`src/rtl/scorer_pkg.sv`:
```
// Shared definitions for the argmax scorer: FSM state encoding, default
// parameter values and the helper that slices one class score out of the
// flattened score bus.
//   latency: n/a (package)
//   backpressure: n/a (package)
package scorer_pkg;

    localparam int DEF_N_CLASSES = 10;
    localparam int DEF_VAL_W     = 16;
    localparam int DEF_CNT_W     = 14;
    localparam int DEF_N_IMAGES  = 10000;

    // Upper bounds of the slicing helper's working vector.
    localparam int SLICE_MAX_CLASSES = 64;
    localparam int SLICE_MAX_W       = 64;

    typedef enum logic [1:0] {
        IDLE     = 2'd0,
        SCAN     = 2'd1,
        REPORT   = 2'd2,
        FINISHED = 2'd3
    } scorer_state_e;

    // Returns score i (val_w bits, LSB-aligned) of a zero-extended score bus.
    // Callers truncate the result back to their own score width.
    function automatic logic [SLICE_MAX_W-1:0] score_slice(
        input logic [SLICE_MAX_CLASSES*SLICE_MAX_W-1:0] vec,
        input int                                       val_w,
        input int                                       i
    );
        return vec[i*val_w +: SLICE_MAX_W];
    endfunction

endpackage

```
`src/rtl/scorer_cmp.sv`:
```
// One compare-and-update step of the argmax scan (plus runner-up tracking when
// SCORER_MARGIN_EN is defined).
//   latency: combinational
//   backpressure: none
// Ports: cand/cand_idx = score under test; max_in/idx_in = incumbent;
//        max_out/idx_out = updated incumbent; second_in/second_out = runner-up.
module scorer_cmp
    import scorer_pkg::*;
#(
    parameter int VAL_W = DEF_VAL_W,
    parameter int IDX_W = 4
) (
    input  logic signed [VAL_W-1:0] cand,
    input  logic        [IDX_W-1:0] cand_idx,
    input  logic signed [VAL_W-1:0] max_in,
    input  logic        [IDX_W-1:0] idx_in,
`ifdef SCORER_MARGIN_EN
    input  logic signed [VAL_W-1:0] second_in,
    output logic signed [VAL_W-1:0] second_out,
`endif
    output logic signed [VAL_W-1:0] max_out,
    output logic        [IDX_W-1:0] idx_out
);

    logic wins;

    // Strictly greater: on a tie the earlier (lower-index) incumbent stays.
    assign wins    = cand > max_in;
    assign max_out = wins ? cand : max_in;
    assign idx_out = wins ? cand_idx : idx_in;

`ifdef SCORER_MARGIN_EN
    // A displaced maximum becomes the runner-up; a tie with the maximum lands
    // here too, which is what makes the margin collapse to zero.
    always_comb begin
        second_out = second_in;
        if (wins) begin
            second_out = max_in;
        end else if (cand > second_in) begin
            second_out = cand;
        end
    end
`endif

endmodule

```
`src/rtl/argmax_scorer.sv`:
```
// Argmax classifier scorer: scans one class per cycle, reports the winning
// index, checks it against the label and keeps image/correct totals for a run.
//   latency: accept at edge T -> result_valid during the cycle after edge T+N_CLASSES
//   backpressure: in_ready only in IDLE before the run completes; no output stall
// Ports: clk/rst_b (async active-low), clear (sync restart), in_valid/in_ready +
//        dout/label (input vector), result_valid/inference/correct (strobe),
//        img_cnt/correct_cnt/run_done (run status), margin (SCORER_MARGIN_EN only).
module argmax_scorer
    import scorer_pkg::*;
#(
    parameter  int N_CLASSES = DEF_N_CLASSES,
    parameter  int VAL_W     = DEF_VAL_W,
    parameter  int CNT_W     = DEF_CNT_W,
    parameter  int N_IMAGES  = DEF_N_IMAGES,
    localparam int IDX_W     = $clog2(N_CLASSES)
) (
    input  logic                       clk,
    input  logic                       rst_b,
    input  logic                       clear,
    input  logic                       in_valid,
    output logic                       in_ready,
    input  logic [N_CLASSES*VAL_W-1:0] dout,
    input  logic [IDX_W-1:0]           label,
    output logic                       result_valid,
    output logic [IDX_W-1:0]           inference,
    output logic                       correct,
    output logic [CNT_W-1:0]           img_cnt,
    output logic [CNT_W-1:0]           correct_cnt,
`ifdef SCORER_MARGIN_EN
    output logic [VAL_W:0]             margin,
`endif
    output logic                       run_done
);

    localparam logic [IDX_W-1:0] LAST_IDX = IDX_W'(N_CLASSES - 1);
    localparam logic [CNT_W-1:0] IMG_END  = CNT_W'(N_IMAGES);

    scorer_state_e state, state_nxt;

    logic [SLICE_MAX_CLASSES*SLICE_MAX_W-1:0] dout_ext;
    logic signed [VAL_W-1:0] score_in [N_CLASSES];
    logic signed [VAL_W-1:0] score_q  [N_CLASSES];
    logic        [IDX_W-1:0] label_q;
    logic        [IDX_W-1:0] ptr;
    logic signed [VAL_W-1:0] max_q, max_nxt;
    logic        [IDX_W-1:0] idx_q, idx_nxt;
    logic        [CNT_W-1:0] img_cnt_inc;
    logic                    accept;

    always_comb begin
        dout_ext = '0;
        dout_ext[N_CLASSES*VAL_W-1:0] = dout;
    end

    for (genvar g = 0; g < N_CLASSES; g++) begin : g_slice
        assign score_in[g] = VAL_W'(score_slice(dout_ext, VAL_W, g));
    end

    // Gated by rst_b directly so the block advertises nothing while held in reset.
    assign in_ready    = rst_b && (state == IDLE) && !run_done;
    assign accept      = in_valid && in_ready;
    assign img_cnt_inc = img_cnt + CNT_W'(1);

`ifdef SCORER_MARGIN_EN
    logic signed [VAL_W-1:0] second_q, second_nxt;
`endif

    scorer_cmp #(
        .VAL_W (VAL_W),
        .IDX_W (IDX_W)
    ) u_cmp (
        .cand       (score_q[ptr]),
        .cand_idx   (ptr),
        .max_in     (max_q),
        .idx_in     (idx_q),
`ifdef SCORER_MARGIN_EN
        .second_in  (second_q),
        .second_out (second_nxt),
`endif
        .max_out    (max_nxt),
        .idx_out    (idx_nxt)
    );

    always_ff @(posedge clk or negedge rst_b) begin
        if (!rst_b) begin
            state <= IDLE;
        end else begin
            state <= state_nxt;
        end
    end

    always_comb begin
        state_nxt = state;
        if (clear) begin
            state_nxt = IDLE;
        end else begin
            case (state)
                IDLE:     if (accept) state_nxt = SCAN;
                SCAN:     if (ptr == LAST_IDX) state_nxt = REPORT;
                REPORT:   state_nxt = (img_cnt_inc == IMG_END) ? FINISHED : IDLE;
                FINISHED: state_nxt = FINISHED;
                default:  state_nxt = IDLE;
            endcase
        end
    end

    always_ff @(posedge clk or negedge rst_b) begin
        if (!rst_b) begin
            for (int i = 0; i < N_CLASSES; i++) score_q[i] <= '0;
            label_q      <= '0;
            ptr          <= '0;
            max_q        <= '0;
            idx_q        <= '0;
            result_valid <= 1'b0;
            inference    <= '0;
            correct      <= 1'b0;
            img_cnt      <= '0;
            correct_cnt  <= '0;
            run_done     <= 1'b0;
`ifdef SCORER_MARGIN_EN
            second_q     <= '0;
            margin       <= '0;
`endif
        end else begin
            result_valid <= 1'b0;
            correct      <= 1'b0;
            if (clear) begin
                img_cnt     <= '0;
                correct_cnt <= '0;
                run_done    <= 1'b0;
            end else begin
                case (state)
                    IDLE: if (accept) begin
                        for (int i = 0; i < N_CLASSES; i++) score_q[i] <= score_in[i];
                        label_q  <= label;
                        max_q    <= score_in[0];
                        idx_q    <= '0;
                        ptr      <= IDX_W'(1);
`ifdef SCORER_MARGIN_EN
                        // Most negative value: any real runner-up replaces it,
                        // and an equal one leaves the same value anyway.
                        second_q <= {1'b1, {(VAL_W-1){1'b0}}};
`endif
                    end
                    SCAN: begin
                        max_q <= max_nxt;
                        idx_q <= idx_nxt;
                        ptr   <= ptr + IDX_W'(1);
`ifdef SCORER_MARGIN_EN
                        second_q <= second_nxt;
`endif
                    end
                    REPORT: begin
                        result_valid <= 1'b1;
                        inference    <= idx_q;
                        correct      <= (idx_q == label_q);
                        img_cnt      <= img_cnt_inc;
                        if (idx_q == label_q) correct_cnt <= correct_cnt + CNT_W'(1);
                        if (img_cnt_inc == IMG_END) run_done <= 1'b1;
`ifdef SCORER_MARGIN_EN
                        margin <= {max_q[VAL_W-1], max_q} - {second_q[VAL_W-1], second_q};
`endif
                    end
                    default: ;
                endcase
            end
        end
    end

endmodule

```
`config.mk`:
```
export PLATFORM = ihp-sg13g2
export DESIGN_NAME = argmax_scorer
export DESIGN_NICKNAME = d
export VERILOG_FILES = /design/src/rtl/scorer_pkg.sv /design/src/rtl/scorer_cmp.sv /design/src/rtl/argmax_scorer.sv
export SDC_FILE = /design/constraint.sdc
export NUM_CORES = 1
export LEC_CHECK = 0
export BUFFER_PORTS_ARGS = -buffer_cell sg13g2_buf_2
export CAP_MARGIN = 20
export CORE_MARGIN = 22
export CORE_UTILIZATION = 35
export DETAILED_ROUTE_END_ITERATION = 8
export PLACE_DENSITY = 0.59
export SLEW_MARGIN = 20
export SYNTH_ARGS = -nofsm -noshare
export SYNTH_HDL_FRONTEND = slang
export SYNTH_SLANG_ARGS = --single-unit
```
`constraint.sdc`:
```
create_clock -name clk -period 6.4 [get_ports clk]
set_clock_uncertainty 0.15 [all_clocks]
set_input_delay 0.96 -clock clk [delete_from_list [all_inputs] [get_ports clk]]
set_output_delay 0.96 -clock clk [all_outputs]
set_load 0.005 [all_outputs]
```
Word level (Yosys, flattened, before mapping)
Cells that the tools add are included.
{"block": "classes", "n_addsub": 3, "magnitude_cmp": 2, "n_eq_ne": 10, "mux": 28, "bitwise_logic": 2, "reduce_logical": 16}
{"op": "$mux W14", "n": 5}
{"op": "$bmux W16 S4", "n": 1}
{"op": "$mux W16", "n": 4}
{"op": "$pmux W16 S2", "n": 1}
{"op": "$add A14 B1 Y14 const B", "n": 2}
{"op": "$gt A16 B16 Y1", "n": 1}
{"op": "$pmux W4 S2", "n": 2}
{"op": "$eq A14 B14 Y1 const B", "n": 1}
{"op": "$mux W4", "n": 3}
{"op": "$mux W2", "n": 4}
{"op": "$pmux W2 S4", "n": 1}
{"op": "$reduce_and A2 Y1", "n": 4}
{"op": "$reduce_bool A2 Y1", "n": 4}
{"op": "$mux W1", "n": 7}
{"op": "$ne A3 B3 Y1 const B", "n": 2}
{"op": "$reduce_and A3 Y1", "n": 2}
{"op": "$ge A5 B5 Y1 const B", "n": 1}
{"op": "$not A4 Y5", "n": 1}
{"op": "$add A4 B1 Y4 const B", "n": 1}
{"op": "$eq A2 B2 Y1 const B", "n": 2}
{"op": "$eq A4 B4 Y1", "n": 1}
{"op": "$eq A4 B4 Y1 const B", "n": 1}
{"op": "$reduce_and A4 Y1", "n": 1}
{"op": "$logic_and A1 B1 Y1", "n": 3}
{"op": "other kinds (6)", "n": 6}
{"block": "word_totals", "reg_bits": 225, "input_bits": 168, "output_inout_bits": 36, "word_cells": 82}

Logic depth before layout (Yosys ltp)
Gate-level depths: netlist of run 1.
{"block": "depth", "ltp_word": 7, "depth_mapped": 15, "ltp_nobuf": 10}

By module
From an unflattened synthesis of run 1, not the netlist that was laid out.
{"block": "hier_totals", "hier_cells": 863, "area_unflattened_um2": 20302.2}
{"module": "argmax_scorer", "instances": 1, "cells_each": 770, "area_each_um2": 19201.0, "seq_area_each_um2": 11022.5}
{"module": "scorer_cmp", "instances": 1, "cells_each": 93, "area_each_um2": 1101.2, "seq_area_each_um2": 0.0}

Worst setup path after synthesis of run 1
Ideal clock, no wire load.
{"block": "synth_timing", "path_type": "input to register", "start": "in rst_b", "end": "reg max_q[5]", "setup_time_ps": 119, "arrival_ps": 2272, "t_required_ps": 6131, "slack_ps": 3859, "path_stages": 10, "path_buffers": 1, "cell_sequence": "inv_1 nor4_1 a21oi_1 nor3_1 inv_1 a221oi_1 a21o_1 a21oi_2 buf_8 mux2_1"}
{"block": "synth_between", "elab_chain_len": 5}
{"item": "start: declaration", "line": "argmax_scorer.sv:18", "rtl": "input logic rst_b,"}
{"item": "$logic_and A1 B1 Y1 (2 in series)", "line": "argmax_scorer.sv:60", "rtl": "assign in_ready = rst_b && (state == IDLE) && !run_done;"}
{"item": "named net in_ready", "line": "argmax_scorer.sv:21", "rtl": "output logic in_ready,"}
{"item": "$logic_and A1 B1 Y1", "line": "argmax_scorer.sv:61", "rtl": "assign accept = in_valid && in_ready;"}
{"item": "$ne A2 B2 Y1 (no source line)"}
{"item": "$reduce_and A4 Y1 (no source line)"}
{"item": "end signal: assignment", "line": "argmax_scorer.sv:136", "rtl": "max_q <= score_in[0];"}
{"item": "end signal: assignment", "line": "argmax_scorer.sv:146", "rtl": "max_q <= max_nxt;"}
{"item": "end: declaration", "line": "argmax_scorer.sv:45", "rtl": "logic signed [VAL_W-1:0] max_q, max_nxt;"}
The timed path passes the listed nets, and every way through them passes these cells.
A chain may end at the register's enable or synchronous reset.

Final worst setup path of run 1
{"block": "layout_timing", "start": "reg ptr[0]", "end": "reg max_q[9]"}
{"block": "layout_between", "elab_chain_len": 7, "elab_cells_between_ends": 9, "classes_between": "order compare: 1; eq/ne: 1; mux: 5; bitwise: 1; reduce/logical: 1"}
{"item": "start: declaration", "line": "argmax_scorer.sv:44", "rtl": "logic [IDX_W-1:0] ptr;"}
{"item": "start signal: assignment", "line": "argmax_scorer.sv:148", "rtl": "ptr <= ptr + IDX_W'(1);"}
{"item": "$not A4 Y5 (not written as such) (*)", "line": "argmax_scorer.sv:72", "rtl": ".cand (score_q[ptr]),"}
{"item": "$bmux W16 S4 (*)", "line": "argmax_scorer.sv:72"}
{"item": "$mux W16 (not written as such) (*) (2 in series)", "line": "argmax_scorer.sv:72"}
{"item": "$gt A16 B16 Y1", "line": "scorer_cmp.sv:28", "rtl": "assign wins = cand > max_in;"}
{"item": "$ne A2 B1 Y1 (no source line)"}
{"item": "$reduce_and A4 Y1 (no source line)"}
Every way passes the cells marked *; elsewhere a longest branch is shown, timed or not. The select of a mux whose other input is x is not followed.

==> qor.csv, run 1 <==
metric;value;unit
Worst-Margin Slew;0.431;ns
Reg power frac;53.3;%
Initial Util;35.7;%
DRT antenna net count;0;
Via Count;7955;
hpwl dp;38000;µm
post-synthesis sequential area ratio;53.6;%
fmax;275;MHz
mux contribution to synthesized area;24.4;%
PortBufs;203;
synthesized area;0.0205;mm²
ANT cells;0;
final RePlAce weighted congestion;0.553;
Comb pwr share;18.7;%
WP data required;6.42;ns
Area contributors post-synth;dfrbpq_1 (54%), mux2_1 (23%), nor2_1 (3.1%), o21ai_1 (1.7%), buf_1 (1.4%);
clock share of power;28.0;%
DRC viols;0;
CP most frequent cell;buf_1;
cts repair resizes;0;
Avg Cell Area, Syn;21.5;µm²
min Tclk post-route;3.64;ns
Via density;6.42;
crit share post-route;56.8;%
most numerous cell in the Yosys netlist;mux2_1;
Int Pwr;0.00360;W
Max VDD drop;2.00;mV
top-area cell type share of the netlist area;53.6;%
Placeable Area;0.0576;mm²
CP Class;reg2reg;
Max Transition Viols Final;0;
CTS Buffer Depth;3;
register area;0.0110;mm²
cell at the slowest stage of the critical path;dfrbpq_1;
worst relative slew slack;82.8;%
CP top delay family;buffers and inverters;
FILL cells;3401;
CTS tree;done;
Max-Cap Viols;0;
synth unique cells;34;
CTS Sinks;225;
routed wire length;46400;µm
chip width;286;µm
Net Count, Synth;1123;
GRT Total Usage;7.34;%
Primary FF master, synth;dfrbpq_1;
Fin Setup TNS;0;ns
Synth Instances;955;
clk slew on worst S/H paths;0.03;ns
worst hold path class;reg2reg;
post-synthesis register bit count;225;
YS warnings;1;
global-route wire length before repair;67200;µm
area grow syn2layout;17.5;%
maximum fanout along the worst path;8;
largest net degree at the start of global routing;9;
Power, Total;0.00456;W
final hold viol count;0;
worst path bufs/invs;5;
die area;0.0820;mm²
initial antenna violation count;0;
Initial DRC Count;367;
max-fanout violation count;0;
DRT Pass-1 Iters;5;
area leader, netlist;dfrbpq_1;
commonest cells in the synthesized netlist;mux2_1 (260), dfrbpq_1 (225), nor2_1 (87);
NetSw;0.000957;W
# IOs;204;
fraction of layout cells with a size suffix above 1;20.0;%
drt wl/cell;37.4;µm
Setup violations, final;0;
simple-gate share of the synthesized area;10.7;%
slowest stage delay, CP;0.29;ns
vias in the first global route;8786;
main combinational cell family by area after synthesis;multiplexers;
Worst setup EP type;register;
multi-input logic area;0.00872;mm²
Final nets;1405;
Compound-Gate Fraction of Synth Area;4.91;%
status;completed;
hold_buf cts;0;
FP Rows;63;
Tap Count;0;
pwr/cell area;189;mW/mm²
clock latency on the worst-skew pair;0.29;ns
CP arrival;3.66;ns
die height;286;µm
sw frac;21.0;%
clock root buffer;buf_8;
RSZ-0062 raised after global routing;no;
CTS Buf Count;38;
P_leak;2260;nW
critical-path cell list;buf_1 > buf_1 > buf_1 > buf_1 > mux4_1 > a22oi_1 > a21oi_1 > xnor2_1 > o21ai_1 > nor4_2 > nand3_1 > a21o_1 > a21oi_2 > buf_1 > mux2_1;
gr ovfl total;0;
Setup Buffers After CTS;0;
post-synthesis xor/xnor area fraction;2.47;%
htree depth;3;
Setup crit start kind;register;
power groups by stage:
stage                     Combinational (W)  Sequential, W  Clock [W]
final                              0.000854        0.00243    0.00128
after CTS                          0.000855        0.00243    0.00130
after floorplan                    0.000687        0.00238          0
after detailed placement           0.000851        0.00245          0
after global routing               0.000936        0.00246    0.00135
after global placement             0.000847        0.00245          0
registers in the layout, indices dropped and copies added (netlist names):
signal and cells:
score_q 160, ptr 4, label_q 4, correct 1, correct_cnt 14, state 2, idx_q 4, inference 4
max_q 16, img_cnt 14, run_done 1, result_valid 1
routing by layer:
metal	part of all wire, %	routed length [µm]	vias up	GRT usage [%]
Metal5	0.047	22	-	0
Metal3	48	22400	113	12.7
Metal1	-	-	4143	-
Metal4	2.2	1030	2	0.143
Metal2	49	22900	3697	17.0
cells by family after synthesis:
family          count (synthesis)
xor+xnor                       35
compound gates                 96
mux                           268
flops                         225
simple gates                  249
buf+inv                        82
tightest hold or removal path, delay by kind of cell, from the launching register on:
family | cells | cell delay [ns]
AOI/OAI and AO/OA | 1 | 0.06
buffers and inverters | 1 | 0.03
DFF | 1 | 0.17
cells in the final DEF (no fill, tap or decap), types with 28 or more instances in the layout:
cell type  Yosys  layout
buf_1         40     101
nand2_1       38      38
buf_16         2      33
dfrbpq_1     225     225
nor2_1        87      87
mux2_1       260     260
o21ai_1       38      38
nand3_1       28      28
buf_2          8     203
final cells by class:
| class | instances | share of cell area [%] |
|---|---|---|
| timing repair buffer | 304 | 10.7 |
| clock inverter | 1 | 0.0226 |
| multi-input combinational | 648 | 36.1 |
| sequential | 225 | 45.7 |
| clock buffer | 42 | 7.08 |
| inverter | 20 | 0.451 |
final timing paths:
path / start / cells after the start / slack [ns] / endpoint
min in group asynchronous: rst_b / 2 / 1.04 / score_q[62]$_DFFE_PN0P_
worst max-delay path: ptr[0]$_DFFE_PN0P_ / 15 / 2.76 / max_q[9]$_DFFE_PN0P_
max in group asynchronous: rst_b / 7 / 3.93 / score_q[19]$_DFFE_PN0P_
worst max register to register: ptr[0]$_DFFE_PN0P_ / 15 / 2.76 / max_q[9]$_DFFE_PN0P_
worst min register to register: score_q[159]$_DFFE_PN0P_ / 2 / 0.15 / score_q[159]$_DFFE_PN0P_
worst min-delay path: score_q[159]$_DFFE_PN0P_ / 2 / 0.15 / score_q[159]$_DFFE_PN0P_
through the flow:
step	area [µm²]	util [%]	setup slack [ns]	cells	hold WS [ns]
floorplan	20500	-	3.86	955	0.127
global placement	22400	38.9	2.66	1197	0.140
detailed placement	22400	38.9	2.61	1197	0.149
CTS	24100	41.9	2.80	1240	0.154
global route	24100	41.9	2.54	1240	0.171
finish	24100	41.9	2.76	1240	0.153
Note: power is estimated with default switching activity, not from simulation.
==> inputs of run 2 (changes only) <==
--- a/config.mk
+++ b/config.mk
@@ -5,12 +5,13 @@
 export SDC_FILE = /design/constraint.sdc
 export NUM_CORES = 1
 export LEC_CHECK = 0
+export ABC_AREA = 1
 export BUFFER_PORTS_ARGS = -buffer_cell sg13g2_buf_2
 export CAP_MARGIN = 20
 export CORE_MARGIN = 22
 export CORE_UTILIZATION = 35
 export DETAILED_ROUTE_END_ITERATION = 8
-export PLACE_DENSITY = 0.59
+export PLACE_DENSITY = 0.58
 export SLEW_MARGIN = 20
 export SYNTH_ARGS = -nofsm -noshare
 export SYNTH_HDL_FRONTEND = slang
==> constraint.sdc (replaced) <==
create_clock -name clk -period 3.45 [get_ports clk]
set_clock_uncertainty 0.15 [all_clocks]
set_input_delay 0.5175 -clock clk [delete_from_list [all_inputs] [get_ports clk]]
set_output_delay 0.5175 -clock clk [all_outputs]
set_load 0.005 [all_outputs]
==> run 2 against run 1 <==
  * Clock-buffer cell count did not move
  * Global-route usage fell by 0.055 points
  * Synthesized cell count rose by 24%
  * Cell area rose by 0.38%
  * Maximum frequency rose by 26%
  * Register-to-register slack got worse by 2.2 ns
  * Critical path depth rose by 13
  * Highest routed layer unchanged
==> qor.csv, run 2 <==
metric;value;unit
Setup crit start kind;register;
final hold viol count;0;
gr ovfl total;0;
Worst-Margin Slew;0.555;ns
Initial Util;35.3;%
Max Transition Viols Final;0;
max-fanout violation count;0;
DRT Pass-1 Iters;4;
DRT antenna net count;0;
ANT cells;0;
FP Rows;64;
slowest stage delay, CP;0.25;ns
most numerous cell in the Yosys netlist;dfrbpq_1;
Max VDD drop;20.5;mV
die height;288;µm
Primary FF master, synth;dfrbpq_1;
status;completed;
chip width;288;µm
GRT Total Usage;7.29;%
Setup Buffers After CTS;0;
clock root buffer;buf_8;
Worst setup EP type;register;
final RePlAce weighted congestion;0.516;
synth unique cells;35;
DRC viols;0;
post-layout util;41.2;%
most common cell after layout, fill and taps aside;dfrbpq_1;
Via Count;8942;
pwr/cell area;413;mW/mm²
Area contributors post-synth;dfrbpq_1 (53%), mux2_1 (11%), nand3_1 (4.8%), nand2_1 (4.7%), o21ai_1 (4.0%);
hold_buf cts;0;
worst relative slew slack;77.9;%
register area;0.0110;mm²
Setup violations, final;0;
CP Class;reg2reg;
CP top delay family;simple AND/OR/NAND/NOR gates;
drt wl/cell;31.1;µm
largest registers;score_q x160, max_q x16;
clock latency on the worst-skew pair;0.30;ns
cts repair resizes;0;
PortBufs;203;
Final nets;1659;
routed wire length;46400;µm
maximum fanout along the worst path;8;
CTS Sinks;225;
largest net degree at the start of global routing;9;
# IOs;204;
initial antenna violation count;0;
multi-input logic area;0.00800;mm²
min Tclk post-route;2.88;ns
crit share post-route;83.5;%
top-area cell type share of the netlist area;53.1;%
htree depth;3;
synthesized area;0.0208;mm²
clk slew on worst S/H paths;0.03;ns
YS warnings;1;
CTS Buffer Depth;3;
max FFs per register;160;
CTS Buf Count;38;
Avg Cell Area, Syn;17.6;µm²
global-route wire length before repair;68500;µm
Synth Instances;1183;
Placeable Area;0.0589;mm²
CP arrival;2.90;ns
cell at the slowest stage of the critical path;dfrbpq_1;
die area;0.0827;mm²
Fin Setup TNS;0;ns
commonest cells in the synthesized netlist;dfrbpq_1 (225), nand2_1 (135), mux2_1 (128);
worst hold path class;reg2reg;
worst path bufs/invs;5;
most frequent cells in the layout;dfrbpq_1 (225), buf_2 (207), nand2_1 (135);
post-synthesis sequential area ratio;53.1;%
area grow syn2layout;16.7;%
hpwl dp;37700;µm
Max-Cap Viols;0;
post-synthesis register bit count;225;
largest reg by FF count;score_q;
Via density;5.99;
fraction of layout cells with a size suffix above 1;20.3;%
FILL cells;3606;
CTS tree;done;
vias in the first global route;9576;
CP most frequent cell;nand2_1;
P_leak;2320;nW
area leader, netlist;dfrbpq_1;
fmax;347;MHz
hold slack;0.138;ns
Tap Count;0;
Net Count, Synth;1351;
RSZ-0062 raised after global routing;no;
Initial DRC Count;384;
WP data required;3.47;ns
run 2: cell types whose count changed after synthesis, sizes merged, moves of 30 or more:
cell | previous run | this run
o21ai | 38 | 92
nand3 | 28 | 109
nand2b | 7 | 37
mux2 | 261 | 128
inv | 20 | 125
a21oi | 23 | 83
nand2 | 38 | 166
run 2: report_power, final:
group	total (W)	internal, W	switching [W]
clock	0.00238	0.00158	0.000801
combinational	0.00242	0.00110	0.00132
sequential	0.00521	0.00483	0.000382
total	0.0100	0.00751	0.00250
run 2: final timing paths:
path | start | end | slack, ns | cells after the start
max | ptr[0]$_DFFE_PN0P_ | max_q[11]$_DFFE_PN0P_ | 0.57 | 28
min | score_q[158]$_DFFE_PN0P_ | score_q[158]$_DFFE_PN0P_ | 0.14 | 2
max reg2reg | ptr[0]$_DFFE_PN0P_ | max_q[11]$_DFFE_PN0P_ | 0.57 | 28
min reg2reg | score_q[158]$_DFFE_PN0P_ | score_q[158]$_DFFE_PN0P_ | 0.14 | 2
max in group asynchronous | rst_b | score_q[91]$_DFFE_PN0P_ | 1.42 | 7
min in group asynchronous | rst_b | correct_cnt[12]$_DFFE_PN0P_ | 0.30 | 1
run 2: worst reg2reg max path, delay by kind of cell (launching register included):
family | cells | stage delay, ns
flip-flops | 1 | 0.25
AND/OR/NAND/NOR | 23 | 1.43
buffers and inverters | 5 | 0.93
run 2: logic make-up (layout without fill, tap and decap cells):
group / after synthesis / in the layout / share of synthesized area, %
xor gates and xnor gates: 10 / 10 / 0.699
AOI/OAI and AO/OA: 191 / 191 / 8.59
muxes: 128 / 128 / 11.2
and+or+nand+nor: 441 / 441 / 18.0
buffers and inverters: 188 / 499 / 8.41
DFF: 225 / 225 / 53.1
run 2: area by class of cell:
| class | count | share of cell area, % |
|---|---|---|
| clock buffers | 42 | 7.05 |
| clock inverters | 1 | 0.0225 |
| flip-flops and latches | 225 | 45.5 |
| inverters | 125 | 2.97 |
| repair buffers | 331 | 11.5 |
| multi-input cells | 770 | 33.0 |
run 2: metal layers:
metal	vias to the layer above	track usage, %	wire, µm
Metal2	4100	18.2	25000
Metal5	-	0	2
Metal4	2	0.0211	967
Metal1	4712	-	-
Metal3	128	11.6	20500
run 2: per-stage QoR:
stage,instance area [µm²],setup WS [ns],total power [W],std cells
floorplan,20800,1.39,0.00715,1183
global placement,22500,0.659,0.00763,1451
detailed placement,22500,0.607,0.00765,1451
CTS,24200,0.566,0.0101,1494
global route,24200,0.262,0.0105,1494
finish,24200,0.570,0.0100,1494
==> inputs of run 3 (changes only) <==
--- a/config.mk
+++ b/config.mk
@@ -5,13 +5,13 @@
 export SDC_FILE = /design/constraint.sdc
 export NUM_CORES = 1
 export LEC_CHECK = 0
-export ABC_AREA = 1
+export ABC_AREA = 0
 export BUFFER_PORTS_ARGS = -buffer_cell sg13g2_buf_2
 export CAP_MARGIN = 20
 export CORE_MARGIN = 22
 export CORE_UTILIZATION = 35
 export DETAILED_ROUTE_END_ITERATION = 8
-export PLACE_DENSITY = 0.58
+export PLACE_DENSITY = 0.59
 export SLEW_MARGIN = 20
 export SYNTH_ARGS = -nofsm -noshare
 export SYNTH_HDL_FRONTEND = slang
==> constraint.sdc (replaced) <==
create_clock -name clk -period 2.8 [get_ports clk]
set_clock_uncertainty 0.15 [all_clocks]
set_input_delay 0.42 -clock clk [delete_from_list [all_inputs] [get_ports clk]]
set_output_delay 0.42 -clock clk [all_outputs]
set_load 0.005 [all_outputs]
==> run 3 against run 2 <==
  * Register-to-register slack worse by 0.30 ns
  * Routed wire length is 1.1% higher
  * Hold slack better by 0.0016 ns
  * Largest power group unchanged
==> qor.csv, run 3 (synthesized netlist as in run 1, its figures left out) <==
metric;value;unit
clock latency on the worst-skew pair;0.30;ns
max-fanout violation count;0;
Initial Util;35.7;%
largest reg by FF count;score_q;
Worst setup EP type;register;
CTS tree;done;
CTS Buffer Depth;3;
final RePlAce weighted congestion;0.568;
Fin Setup TNS;0;ns
pwr/cell area;427;mW/mm²
PortBufs;203;
clk slew on worst S/H paths;0.03;ns
status;completed;
clock share of power;27.9;%
sw frac;21.1;%
CP arrival;2.55;ns
NetSw;0.00222;W
ANT cells;0;
DRT Pass-1 Iters;4;
gr ovfl total;0;
slowest stage delay, CP;0.21;ns
fmax;395;MHz
Worst-Margin Slew;0.556;ns
largest net degree at the start of global routing;9;
r2r setup slk;0.27;ns
max FFs per register;160;
Setup crit start kind;register;
initial antenna violation count;0;
worst path bufs/invs;3;
fraction of layout cells with a size suffix above 1;22.6;%
Placeable Area;0.0576;mm²
area grow syn2layout;19.8;%
worst hold path class;in2reg;
maximum fanout along the worst path;8;
DRC viols;0;
worst relative slew slack;77.8;%
GRT Total Usage;7.46;%
most common cell after layout, fill and taps aside;mux2_1;
Tap Count;0;
P_leak;2230;nW
hold slack;0.139;ns
die area;0.0820;mm²
Max VDD drop;12.0;mV
WP data required;2.82;ns
CTS Sinks;225;
Via density;6.33;
Via Count;7989;
Int Pwr;0.00828;W
Comb pwr share;19.3;%
cts repair resizes;0;
global-route wire length before repair;68000;µm
Power, Total;0.0105;W
Reg power frac;52.9;%
hold_buf cts;0;
Max-Cap Viols;0;
drt wl/cell;37.1;µm
cell at the slowest stage of the critical path;dfrbpq_1;
CTS Buf Count;38;
critical-path cell list;buf_8 > buf_1 > mux2_1 > nand3_1 > and3_1 > nor3_1 > nand4_1 > nor4_2 > nand3_1 > a21o_1 > a21oi_2 > buf_2 > mux2_1;
final hold viol count;0;
die height;286;µm
Setup Buffers After CTS;0;
CP Class;reg2reg;
vias in the first global route;8884;
FILL cells;3412;
chip width;286;µm
most frequent cells in the layout;mux2_1 (260), dfrbpq_1 (225), buf_2 (221);
largest registers;score_q x160, max_q x16;
hpwl dp;38700;µm
# IOs;204;
htree depth;3;
clock root buffer;buf_8;
RSZ-0062 raised after global routing;no;
Setup violations, final;0;
CP top delay family;simple AND/OR/NAND/NOR gates;
routed wire length;46900;µm
crit share post-route;90.5;%
Initial DRC Count;355;
Final nets;1428;
DRT antenna net count;0;
min Tclk post-route;2.53;ns
FP Rows;63;
Max Transition Viols Final;0;
run 3: metal layers:
metal	part of all wire, %	vias to the layer above	wire, µm	track usage, %
Metal1	-	4208	-	-
Metal5	0.10	-	49	0
Metal2	48	3646	22300	16.9
Metal4	3.7	2	1740	0.313
Metal3	49	133	22800	13.0
run 3: per-stage QoR:
stage	setup slack, ns	std cells	area (µm²)	util [%]
final	0.266	1263	24600	42.7
after global routing	0.0451	1263	24600	42.7
after CTS	0.185	1263	24600	42.7
after detailed placement	0.187	1220	22900	39.7
after global placement	0.277	1220	22900	39.7
after floorplan	0.579	955	20500	-
run 3: final cells by class:
class / count / area (µm²) / share of cell area [%]
inverters: 20 / 109 / 0.442
repair buffers: 327 / 3050 / 12.4
clock buffers: 42 / 1710 / 6.94
multi-input cells: 648 / 8720 / 35.4
flip-flops and latches: 225 / 11000 / 44.8
clock inverters: 1 / 5.44 / 0.0221
run 3: worst paths after layout:
kind | startpoint | to | cells past startpoint
worst max-delay path | ptr[0]$_DFFE_PN0P_ | max_q[12]$_DFFE_PN0P_ | 13
worst min-delay path | clear | state[1]$_DFFE_PN0P_ | 2
worst max register to register | ptr[0]$_DFFE_PN0P_ | max_q[12]$_DFFE_PN0P_ | 13
worst min register to register | score_q[159]$_DFFE_PN0P_ | score_q[159]$_DFFE_PN0P_ | 2
max in group asynchronous | rst_b | correct_cnt[6]$_DFFE_PN0P_ | 7
min in group asynchronous | rst_b | score_q[68]$_DFFE_PN0P_ | 1
run 3: power groups by stage:
stage               Sequential (W)  Combinational, W  Clock (W)
detailed placement         0.00559           0.00202          0
floorplan                  0.00544           0.00157          0
global placement           0.00559           0.00200          0
finish                     0.00555           0.00202    0.00292
CTS                        0.00556           0.00203    0.00296
global route               0.00562           0.00222    0.00307
